File: config.mk
export PLATFORM = ihp-sg13g2
export DESIGN_NAME = execute_stage
export DESIGN_NICKNAME = d
export VERILOG_FILES = /design/src/rtl/execute_stage.sv
export SDC_FILE = /design/constraint.sdc
export NUM_CORES = 1
export LEC_CHECK = 0
export ABC_AREA = 0
export BUFFER_PORTS_ARGS = -buffer_cell sg13g2_buf_2
export CAP_MARGIN = 40
export CORE_MARGIN = 25
export CORE_UTILIZATION = 39
export DETAILED_ROUTE_END_ITERATION = 7
export GPL_TIMING_DRIVEN = 0
export PLACE_DENSITY = 0.66
export SKIP_LAST_GASP = 1
export SYNTH_ARGS = -nofsm -noshare
export SYNTH_HDL_FRONTEND = slang
export SYNTH_SLANG_ARGS = --single-unit
File: constraint.sdc
create_clock -name clk -period 3.85 [get_ports clk]
set_input_delay 0.1925 -clock clk [delete_from_list [all_inputs] [get_ports clk]]
set_output_delay 0.1925 -clock clk [all_outputs]
set_load 0.005 [all_outputs]
File: src/rtl/execute_stage.sv
// execute_stage: execute stage of the 16-bit five-stage pipeline.
// Computes the ALU result or the load/store effective address and registers
// it together with store data and destination-register fields for memory
// access. Define EXECUTE_MUL_EN to build the 16-cycle shift-add multiplier;
// without it MUL decodes as a bubble and stall_ex is tied low.
module execute_stage (
  input  logic        clk,
  input  logic        rst_n,
  input  logic        valid_id,
  input  logic [3:0]  control_id,
  input  logic [15:0] operand_a_id,
  input  logic [15:0] operand_b_id,
  input  logic [15:0] imm_id,
  input  logic [4:0]  dest_reg_index_id,
  input  logic        dest_reg_write_en_id,
  output logic        stall_ex,
  output logic [3:0]  control_ex,
  output logic [15:0] result_ex,
  output logic [15:0] reg_data_ex,
  output logic [4:0]  dest_reg_index_ex,
  output logic        dest_reg_write_en_ex
);

  localparam logic [3:0] OP_ADD   = 4'b0000;
  localparam logic [3:0] OP_SUB   = 4'b0001;
  localparam logic [3:0] OP_AND   = 4'b0010;
  localparam logic [3:0] OP_OR    = 4'b0011;
  localparam logic [3:0] OP_XOR   = 4'b0100;
  localparam logic [3:0] OP_SHL   = 4'b0101;
  localparam logic [3:0] OP_SHR   = 4'b0110;
  localparam logic [3:0] OP_MUL   = 4'b1000;
  localparam logic [3:0] OP_LOAD  = 4'b1100;
  localparam logic [3:0] OP_STORE = 4'b1110;
  localparam logic [3:0] OP_NOP   = 4'b1111;

  // Single-cycle datapath results.
  logic        alu_bubble;
  logic [15:0] alu_result;
  logic        alu_write_en;

  // Multiplier handshake into the output register (tied off when absent).
  logic        mul_busy;
  logic        mul_done;
  logic [15:0] mul_product;
  logic [15:0] mul_reg_data;
  logic [4:0]  mul_index;
  logic        mul_write_en;

  // Decode the single-cycle opcodes; MUL, NOP and unknown codes become bubbles.
  always_comb begin
    // NOTE: every signal gets a default before the case so no path leaves it unassigned, which would infer a latch.
    alu_bubble   = 1'b0;
    alu_result   = '0;
    alu_write_en = dest_reg_write_en_id;
    case (control_id)
      OP_ADD:   alu_result = operand_a_id + operand_b_id;
      OP_SUB:   alu_result = operand_a_id - operand_b_id;
      OP_AND:   alu_result = operand_a_id & operand_b_id;
      OP_OR:    alu_result = operand_a_id | operand_b_id;
      OP_XOR:   alu_result = operand_a_id ^ operand_b_id;
      OP_SHL:   alu_result = operand_a_id << operand_b_id[3:0];
      OP_SHR:   alu_result = operand_a_id >> operand_b_id[3:0];
      OP_LOAD:  alu_result = operand_a_id + imm_id;
      OP_STORE: begin
        alu_result   = operand_a_id + imm_id;
        alu_write_en = 1'b0;
      end
      default:  alu_bubble = 1'b1;
    endcase
    if (!valid_id) begin
      alu_bubble = 1'b1;
    end
  end

  // Output register: multiply completion, bubble while busy, else the single-cycle result.
  always_ff @(posedge clk or negedge rst_n) begin
    // NOTE: state is updated with non-blocking assignments so every register samples pre-edge values.
    if (!rst_n) begin
      control_ex           <= OP_NOP;
      result_ex            <= '0;
      reg_data_ex          <= '0;
      dest_reg_index_ex    <= '0;
      dest_reg_write_en_ex <= 1'b0;
    end else if (mul_done) begin
      control_ex           <= OP_MUL;
      result_ex            <= mul_product;
      reg_data_ex          <= mul_reg_data;
      dest_reg_index_ex    <= mul_index;
      dest_reg_write_en_ex <= mul_write_en;
    end else if (mul_busy || alu_bubble) begin
      control_ex           <= OP_NOP;
      result_ex            <= '0;
      reg_data_ex          <= '0;
      dest_reg_index_ex    <= '0;
      dest_reg_write_en_ex <= 1'b0;
    end else begin
      control_ex           <= control_id;
      result_ex            <= alu_result;
      reg_data_ex          <= operand_b_id;
      dest_reg_index_ex    <= dest_reg_index_id;
      dest_reg_write_en_ex <= alu_write_en;
    end
  end

`ifdef EXECUTE_MUL_EN
  localparam logic [0:0] ST_IDLE = 1'b0;
  localparam logic [0:0] ST_MUL  = 1'b1;

  logic [0:0]  state;
  logic [3:0]  count;          // multiplier bit consumed this cycle
  logic [15:0] multiplicand;   // a, shifted left one place per step
  logic [15:0] multiplier;     // original b, kept whole for reg_data_ex
  logic [15:0] product;        // running low 16 bits of the product
  logic [15:0] product_next;
  logic        mul_start;

  assign mul_start    = (state == ST_IDLE) && valid_id && (control_id == OP_MUL);
  assign product_next = multiplier[count] ? (product + multiplicand) : product;
  assign mul_busy     = (state == ST_MUL);
  assign mul_done     = mul_busy && (count == 4'd15);
  assign mul_product  = product_next;
  assign mul_reg_data = multiplier;

  // Multiplier FSM: latch operands in IDLE, then one shift-add step per cycle for 16 cycles.
  always_ff @(posedge clk or negedge rst_n) begin
    if (!rst_n) begin
      state        <= ST_IDLE;
      count        <= '0;
      multiplicand <= '0;
      multiplier   <= '0;
      product      <= '0;
      mul_index    <= '0;
      mul_write_en <= 1'b0;
    end else if (state == ST_IDLE) begin
      if (mul_start) begin
        state        <= ST_MUL;
        count        <= '0;
        product      <= '0;
        multiplicand <= operand_a_id;
        multiplier   <= operand_b_id;
        mul_index    <= dest_reg_index_id;
        mul_write_en <= dest_reg_write_en_id;
      end
    end else begin
      product      <= product_next;
      multiplicand <= multiplicand << 1;
      count        <= count + 4'd1;
      if (count == 4'd15) begin
        state <= ST_IDLE;
      end
    end
  end
`else
  assign mul_busy     = 1'b0;
  assign mul_done     = 1'b0;
  assign mul_product  = '0;
  assign mul_reg_data = '0;
  assign mul_index    = '0;
  assign mul_write_en = 1'b0;
`endif

  // Stall is a pure decode of the registered FSM state.
  assign stall_ex = mul_busy;

endmodule

== Yosys cells after proc, flatten, opt, wreduce, memory -nomap -nowiden ==
Index checks and enable logic that the tools add are counted.
Operators by class
  $add $sub $neg: 3
  eq/ne operators: 8
  shifts and indexed selects: 2
  multiplexer cells: 9
  bitwise logic cells: 3
  reductions and logical operators: 3
Operators by type and width (number)
  $pmux W16 S8: 1
  $add A16 B16 Y16: 2
  $mux W16: 2
  $and A16 B16 Y16: 1
  $or A16 B16 Y16: 1
  $shl A16 B4 Y16: 1
  $shr A16 B4 Y16: 1
  $sub A16 B16 Y16: 1
  $xor A16 B16 Y16: 1
  $eq A4 B3 Y1 const B: 3
  $reduce_or A9 Y1: 1
  $eq A4 B2 Y1 const B: 2
  $eq A4 B4 Y1 const B: 2
  $mux W5: 1
  $eq A4 B1 Y1 const B: 1
  $logic_not A4 Y1: 1
  $mux W1: 4
  $mux W4: 1
  $reduce_or A2 Y1: 1
Storage, ports and cells
  register bits after elaboration: 42
  bits of input ports: 61
  logic and storage cells: 33

== Depth between registers and ports, before layout ==
Gate-level depths: netlist of the first run.
  word-level depth: 5
  depth in mapped cells: 18
  depth with buffers taken out: 13

== Least setup slack after synthesis of the first run ==
No wires, ideal clock.
  kind: input -> register
  from: input operand_b_id[1]
  to: register result_ex[15]
  arrival: 1.985 ns
  data required time: 3.726 ns
  setup slack: 1.741 ns
  stages: 14
  path buffers: 1
  cell sequence: buf_8 or4_1 nor3_2 a21o_2 nand4_1 and4_1 nand2b_2 o21ai_1 a221oi_1 a21oi_2 a21oi_2 o21ai_1 a221oi_1 or4_1
On the way
  word-level cells in the longest chain between the ends: 3
  elaborated cells between the ends (all ways): 6
RTL lines
  start, declared: RTL line 12  | input logic [15:0] operand_b_id,
  $add A16 B16 Y16, or another cell as far along: RTL line 56  | OP_ADD: alu_result = operand_a_id + operand_b_id;
  $pmux W16 S8 (*): RTL line 55  | case (control_id)
  $mux W16 (*): RTL line 90  | end else if (mul_busy || alu_bubble) begin
  end signal, assigned: RTL line 86  | result_ex <= mul_product;
  end signal, assigned: RTL line 98  | result_ex <= alu_result;
  end, declared: RTL line 18  | output logic [15:0] result_ex,
Every way passes the cells marked *; elsewhere a longest branch is shown, timed or not.

== Worst setup path in the final report of the first run ==
  from: input control_id[2]
  to: register result_ex[15]
On the way
  word-level cells in the longest chain between the ends: 5
  elaborated cells between the ends (all ways): 15
RTL lines
  start, declared: RTL line 10  | input logic [3:0] control_id,
  $eq A4 B4 Y1, or another cell as far along: RTL line 55
  $reduce_or A9 Y1 (no source line)
  $mux W1: RTL line 55
  $mux W1: RTL line 70  | if (!valid_id) begin
  $mux W16 (*): RTL line 90
Marks and branches as above.

==> reports/qor.yml, run 1 <==
outcome: "finished, final reports clean"
fin_nets: 934
grt_pass1_wl_mm: 40.2
pwr-share-clk: 0.226
cts_tree: "built"
globalRoutemetal2Util: 0.217
num_tap_cells: 0
drv_fanout: 0
wl_metal4_mm: 1.95
wire_per_inst_um: 30.7
maxCapViolCount: 0
final_cell_mix: "120 x buf_1, 89 x nor2_1, 86 x buf_2"
syn_nets: 778
p_sw_frac: 0.269
cp.required_ns: 3.91
tns_ns: 0
cts.sinks: 42
globalRouteTotalUtil: 0.0895
ys_seq_elements: 42
worst-path-max-fanout: 8
gp_congestion: 0.560
syn_inst: 717
path_clk_slew_ns: 0.03
finalCriticalPeriod_ns: 3.05
die_w_um: 200
worstMarginPinSlew_ns: 0.432
synth_area_leaders: "dfrbpq_1 23%, o21ai_1 8.4%, nor2_1 7.3%"
core.rowCount: 39
worst_hold_slack_ns: 0.135
grt_pass1_vias: 5692
busiest_layer: "Metal2"
dieArea_um2: 40100
dp_hpwl_mm: 23.1
syn_avg_cell_area_um2: 12.3
cts_hold_buf: 0
io_pins: 104
hp-start: "control_id[2]"
antennaDiodeCount: 0
drc: 0
internal_power_w: 0.000950
wl_metal2_mm: 12.3
cts_buffers: 9
drive_gt1_frac: 0.133
firstDrtPassIters: 5
grt_antenna_before_repair: 0
syn_area_um2: 8810
combPwrFrac: 0.297
fmax_ghz: 0.328
initial_utilization: 0.399
vias: 5812
p_leak_nw: 773
h-tree-depth: 3
ant_nets: 0
post-route-period-util: 0.793
drv_slew: 0
max-vdd-ir-drop_v: 0.00230
start_kind: "input pin"
startpoint: "control_id[2]"
drt_wl_total_mm: 27.0
syn_to_final_growth_pct: 16.4
rsz0062_at_grt: "no"
postCtsSetupRepairBufs: 0
cts_resized: 0
power_switching_w: 0.000350
clockBufferDepth: 2
crit_type: "input pin to flip-flop"
grt_start_max_net_pins: 9
synth_top_area_cell: "dfrbpq_1"
final_common_cell: "buf_1"
drt_iter0_markers: 454
wl_metal3_mm: 12.7
synth_top_area_frac: 0.234
hold_viol_final: 0
vias_per_cell: 6.63
setup_viol: 0
relSlewSlack: 0.828
clock-root-buffer: "buf_8"
power.share.sequential: 0.476
port-buffer-count: 80
yosysWarnings: 1
ys_types: 37
core_um2: 22100
min-delay-path-class: "input pin to flip-flop"
overflow: 0
die_h_um: 200
min_path_cells: 2
end_kind: "flip-flop"
powerDensity_nw_per_um2: 127
use_metal4: 0.00101
grt_use_metal3: 0.147
yosysSeqAreaShare: 0.234
arrival_ns: 3.11
## registers in the layout, summed over array words and instances (netlist names)
| register | count |
|---|---|
| dest_reg_index_ex | 5 |
| reg_data_ex | 16 |
| dest_reg_write_en_ex | 1 |
| result_ex | 16 |
| control_ex | 4 |
## metrics by stage
stage / util / setup slack [ns] / cells / power [W] / instance area (um^2)
after floorplan: - / 1.74 / 717 / 0.000872 / 8810
after global placement: 0.432 / 1.27 / 797 / 0.000984 / 9530
after detailed placement: 0.453 / 0.705 / 862 / 0.00100 / 10000
after CTS: 0.464 / 0.869 / 877 / 0.00130 / 10200
after global routing: 0.464 / 0.619 / 877 / 0.00136 / 10200
final: 0.464 / 0.798 / 877 / 0.00130 / 10200
## critical path, stage by stage
cell and delay (ns):
buf_8 0.05, buf_1 0.15, or3_1 0.17, buf_8 0.10, buf_8 0.07, buf_1 0.17, buf_4 0.16, buf_1 0.16
buf_2 0.15, buf_1 0.20, nor4_1 0.08, nor4_1 0.17, nand3_1 0.15, a221oi_1 0.18, o21ai_1 0.08, a221oi_1 0.20
a21oi_2 0.09, a21oi_2 0.15, o21ai_1 0.14, a221oi_1 0.16, or4_1 0.13
## path summary, 6_finish.rpt
check | endpoint | slack [ns]
max | result_ex[15] | 0.80
min | control_ex[2] | 0.13
max in group asynchronous | result_ex[11] | 2.95
min in group asynchronous | reg_data_ex[3] | 0.44
## metal layers
metal | vias up | part of all wire
Metal5 | - | 0.0014
Metal4 | 10 | 0.072
Metal3 | 274 | 0.47
Metal2 | 2711 | 0.46
Metal1 | 2817 | -
## power groups by stage
stage	clock network [W]	registers (W)	logic, W
2_1_floorplan	0	0.000626	0.000246
3_3_place_gp	0	0.000625	0.000359
3_5_place_dp	0	0.000625	0.000379
4_1_cts	0.000301	0.000620	0.000381
5_1_grt	0.000320	0.000621	0.000422
6_report	0.000295	0.000620	0.000386
## logic make-up after synthesis
group                  count (synthesis)  share of synthesized area
buffers and inverters                113                      0.105
AND/OR/NAND/NOR                      284                      0.280
XOR/XNOR                              51                     0.0841
flip-flops                            42                      0.234
AO/OA/AOI/OAI                        201                      0.231
multiplexers                          25                     0.0651
other                                  1                   0.000824
## Yosys cell counts (all sizes together)
| master | count |
|---|---|
| nor4 | 7 |
| xnor2 | 34 |
| mux2 | 19 |
| and4 | 5 |
| a21o | 13 |
| dfrbpq | 42 |
| nor2 | 89 |
| mux4 | 6 |
| nand3 | 10 |
| or3 | 4 |
| nand2b | 8 |
| inv | 39 |
| a22oi | 25 |
| o21ai | 82 |
| nand3b | 2 |
| nand4 | 4 |
| nand2 | 51 |
| nor3 | 35 |
| buf | 74 |
| or2 | 12 |
| or4 | 6 |
| a221oi | 19 |
| and2 | 30 |
| and3 | 1 |
| tielo | 1 |
| nor2b | 20 |
| xor2 | 17 |
| a21oi | 62 |
## final cells by class
cell class                 count  area (um^2)
fill                        1447        11800
multi-input combinational    561         5810
sequential                    42         2060
timing repair buffer         145         1200
buffer                        74          715
clock buffer                   9          212
inverter                      39          212
clock inverter                 6         32.7
tie                            1         7.26
No activity file was read; power rests on OpenSTA's default activity.
==> run 2, diff against run 1 <==
clock period = 3.15 ns   (was 3.85 ns; I/O delays follow)
==> run 2 against run 1 <==
First-iteration DRC count increased by 0.44%. Clock power is 22% higher. Die area unchanged. Non-clock buffer count did not move. Sequential cell count stayed put. Routed wire length is 0.12% lower. Sequential power is 22% higher. Combinational power increased by 23%. Global-route usage stayed put. Highest routed layer unchanged. Utilization about the same. Sequential share of layout area about the same.
==> reports/qor.yml, run 2 (synthesis results as in run 1) <==
globalRoutemetal2Util: 0.217  # unchanged
die_w_um: 200  # unchanged
globalRouteTotalUtil: 0.0895  # unchanged
gp_congestion: 0.560  # unchanged
drv_fanout: 0  # unchanged
fin_nets: 934  # unchanged
top_regs: "reg_data_ex: 16 flops, result_ex: 16 flops, dest_reg_index_ex: 5 flops"
path_clk_slew_ns: 0.03  # about the same
grt_pass1_vias: 5692  # unchanged
powerDensity_nw_per_um2: 155  # +22%
start_kind: "input pin"
firstDrtPassIters: 4  # -1
io_pins: 104  # unchanged
overflow: 0  # unchanged
cts_tree: "built"
post-route-period-util: 0.937
dp_hpwl_mm: 23.1  # unchanged
final_common_cell: "buf_1"
crit_chain: "buf_8 > buf_1 > or3_1 > buf_8 > buf_8 > buf_1 > buf_4 > buf_1 > buf_2 > buf_2 > nor4_1 > nor4_1 > nand3_1 > a221oi_1 > o21ai_1 > a221oi_1 > a21oi_2 > a21oi_2 > o21ai_1 > a221oi_1 > or4_1"
h-tree-depth: 3  # unchanged
final_cells: 877  # unchanged
postCtsSetupRepairBufs: 0  # unchanged
grt_antenna_before_repair: 0  # unchanged
syn_to_final_growth_pct: 16.4  # about the same
slowest_stage: "a221oi_1"
die_h_um: 200  # unchanged
cp.required_ns: 3.21  # -0.70 ns
drc: 0  # unchanged
port-buffer-count: 80  # unchanged
setup_slack_ns: 0.199  # -0.599 ns
arrival_ns: 3.01  # -0.10 ns
core_um2: 22100  # unchanged
core.rowCount: 39  # unchanged
max-vdd-ir-drop_v: 0.00281  # +22%
final_util: 0.464  # about the same
busiest_layer: "Metal2"
end_kind: "flip-flop"
final_cell_mix: "119 x buf_1, 89 x nor2_1, 87 x buf_2"
dieArea_um2: 40100  # unchanged
num_tap_cells: 0  # unchanged
worstMarginPinSlew_ns: 0.429  # -0.00275 ns
grt_start_max_net_pins: 9  # unchanged
vias_per_cell: 6.61  # -0.29%
initial_utilization: 0.399  # unchanged
grt_use_metal3: 0.147  # unchanged
wire_per_inst_um: 30.7  # -0.12%
vias: 5795  # -0.29%
worst-path-max-fanout: 8  # unchanged
dpl_worst_slack_ns: 0.0396  # -0.665 ns
critPathMaxStageDelay_ns: 0.21  # about the same
outcome: "finished, final reports clean"
drt_iter0_markers: 456  # +0.44%
crit_type: "input pin to flip-flop"
clock-root-buffer: "buf_8"
antennaDiodeCount: 0  # unchanged
drive_gt1_frac: 0.135  # +0.00114
min-delay-path-class: "input pin to flip-flop"
rsz0062_at_grt: "no"
drt_wl_total_mm: 26.9  # -0.12%
dp_cells: 862  # unchanged
fmax_ghz: 0.339
clockBufferDepth: 2  # unchanged
ant_nets: 0  # unchanged
grt_pass1_wl_mm: 40.2  # unchanged
finalCriticalPeriod_ns: 2.95
tns_ns: 0  # unchanged
maxCapViolCount: 0  # unchanged
cts.sinks: 42  # unchanged
cts_buffers: 9  # unchanged
p_leak_nw: 773  # about the same
hold_viol_final: 0  # unchanged
relSlewSlack: 0.829  # +0.00110
use_metal4: 0.00101  # unchanged
drv_slew: 0  # unchanged
setup_viol: 0  # unchanged
## run 2: cell count changes in the layout (fill, tap and decap cells not counted)
cell	change
buf_2	+1
buf_1	-1
## run 2: power by group
| part | switching, W | total, W | internal (W) |
|---|---|---|---|
| clock | 0.000143 | 0.000360 | 0.000216 |
| sequential | 0.00000350 | 0.000758 | 0.000754 |
| combinational | 0.000281 | 0.000473 | 0.000192 |
| total | 0.000428 | 0.00159 | 0.00116 |
## run 2: final cells by class
class / count / area [um^2]
fill: 1446 / 11800
multi-input combinational: 561 / 5810
sequential: 42 / 2060
timing repair buffer: 145 / 1200
buffer: 74 / 715
clock buffer: 9 / 212
inverter: 39 / 212
clock inverter: 6 / 32.7
tie: 1 / 7.26
## run 2: path summary, 6_finish.rpt
kind | startpoint | end | slack (ns) | cells after the start
max in group asynchronous | rst_n | result_ex[11] | 2.29 | 4
worst min-delay path | control_id[2] | control_ex[2] | 0.10 | 2
worst max-delay path | control_id[2] | result_ex[15] | 0.20 | 21
min in group asynchronous | rst_n | reg_data_ex[3] | 0.40 | 2
## run 2: critical path: cells and delay by family
| kind | cells | cell delay [ns] |
|---|---|---|
| AO/OA/AOI/OAI | 7 | 1.01 |
| buffers and inverters | 9 | 1.16 |
| AND/OR/NAND/NOR | 5 | 0.68 |
## run 2: per-layer routing
metal,vias to the layer above,wire [um],part of all wire
Metal1,2815,-,-
Metal2,2719,12400,0.46
Metal3,259,12700,0.47
Metal4,2,1830,0.068
Metal5,-,3,0.00011
## run 2: metrics by stage
| stage | hold slack (ns) | cell area (um^2) | total power (W) |
|---|---|---|---|
| 6_report | 0.100 | 10200 | 0.00159 |
| 5_1_grt | 0.0754 | 10200 | 0.00167 |
| 4_1_cts | 0.0833 | 10200 | 0.00159 |
| 3_5_place_dp | 0.277 | 10000 | 0.00123 |
| 3_3_place_gp | 0.290 | 9530 | 0.00120 |
| 2_1_floorplan | 0.244 | 8810 | 0.00107 |
## run 2: timing repair
action / 4_1_cts / 5_1_grt
gates resized for setup: 0 / 1
setup endpoints to repair: 0 / 3
hold buffers: 0 / 0
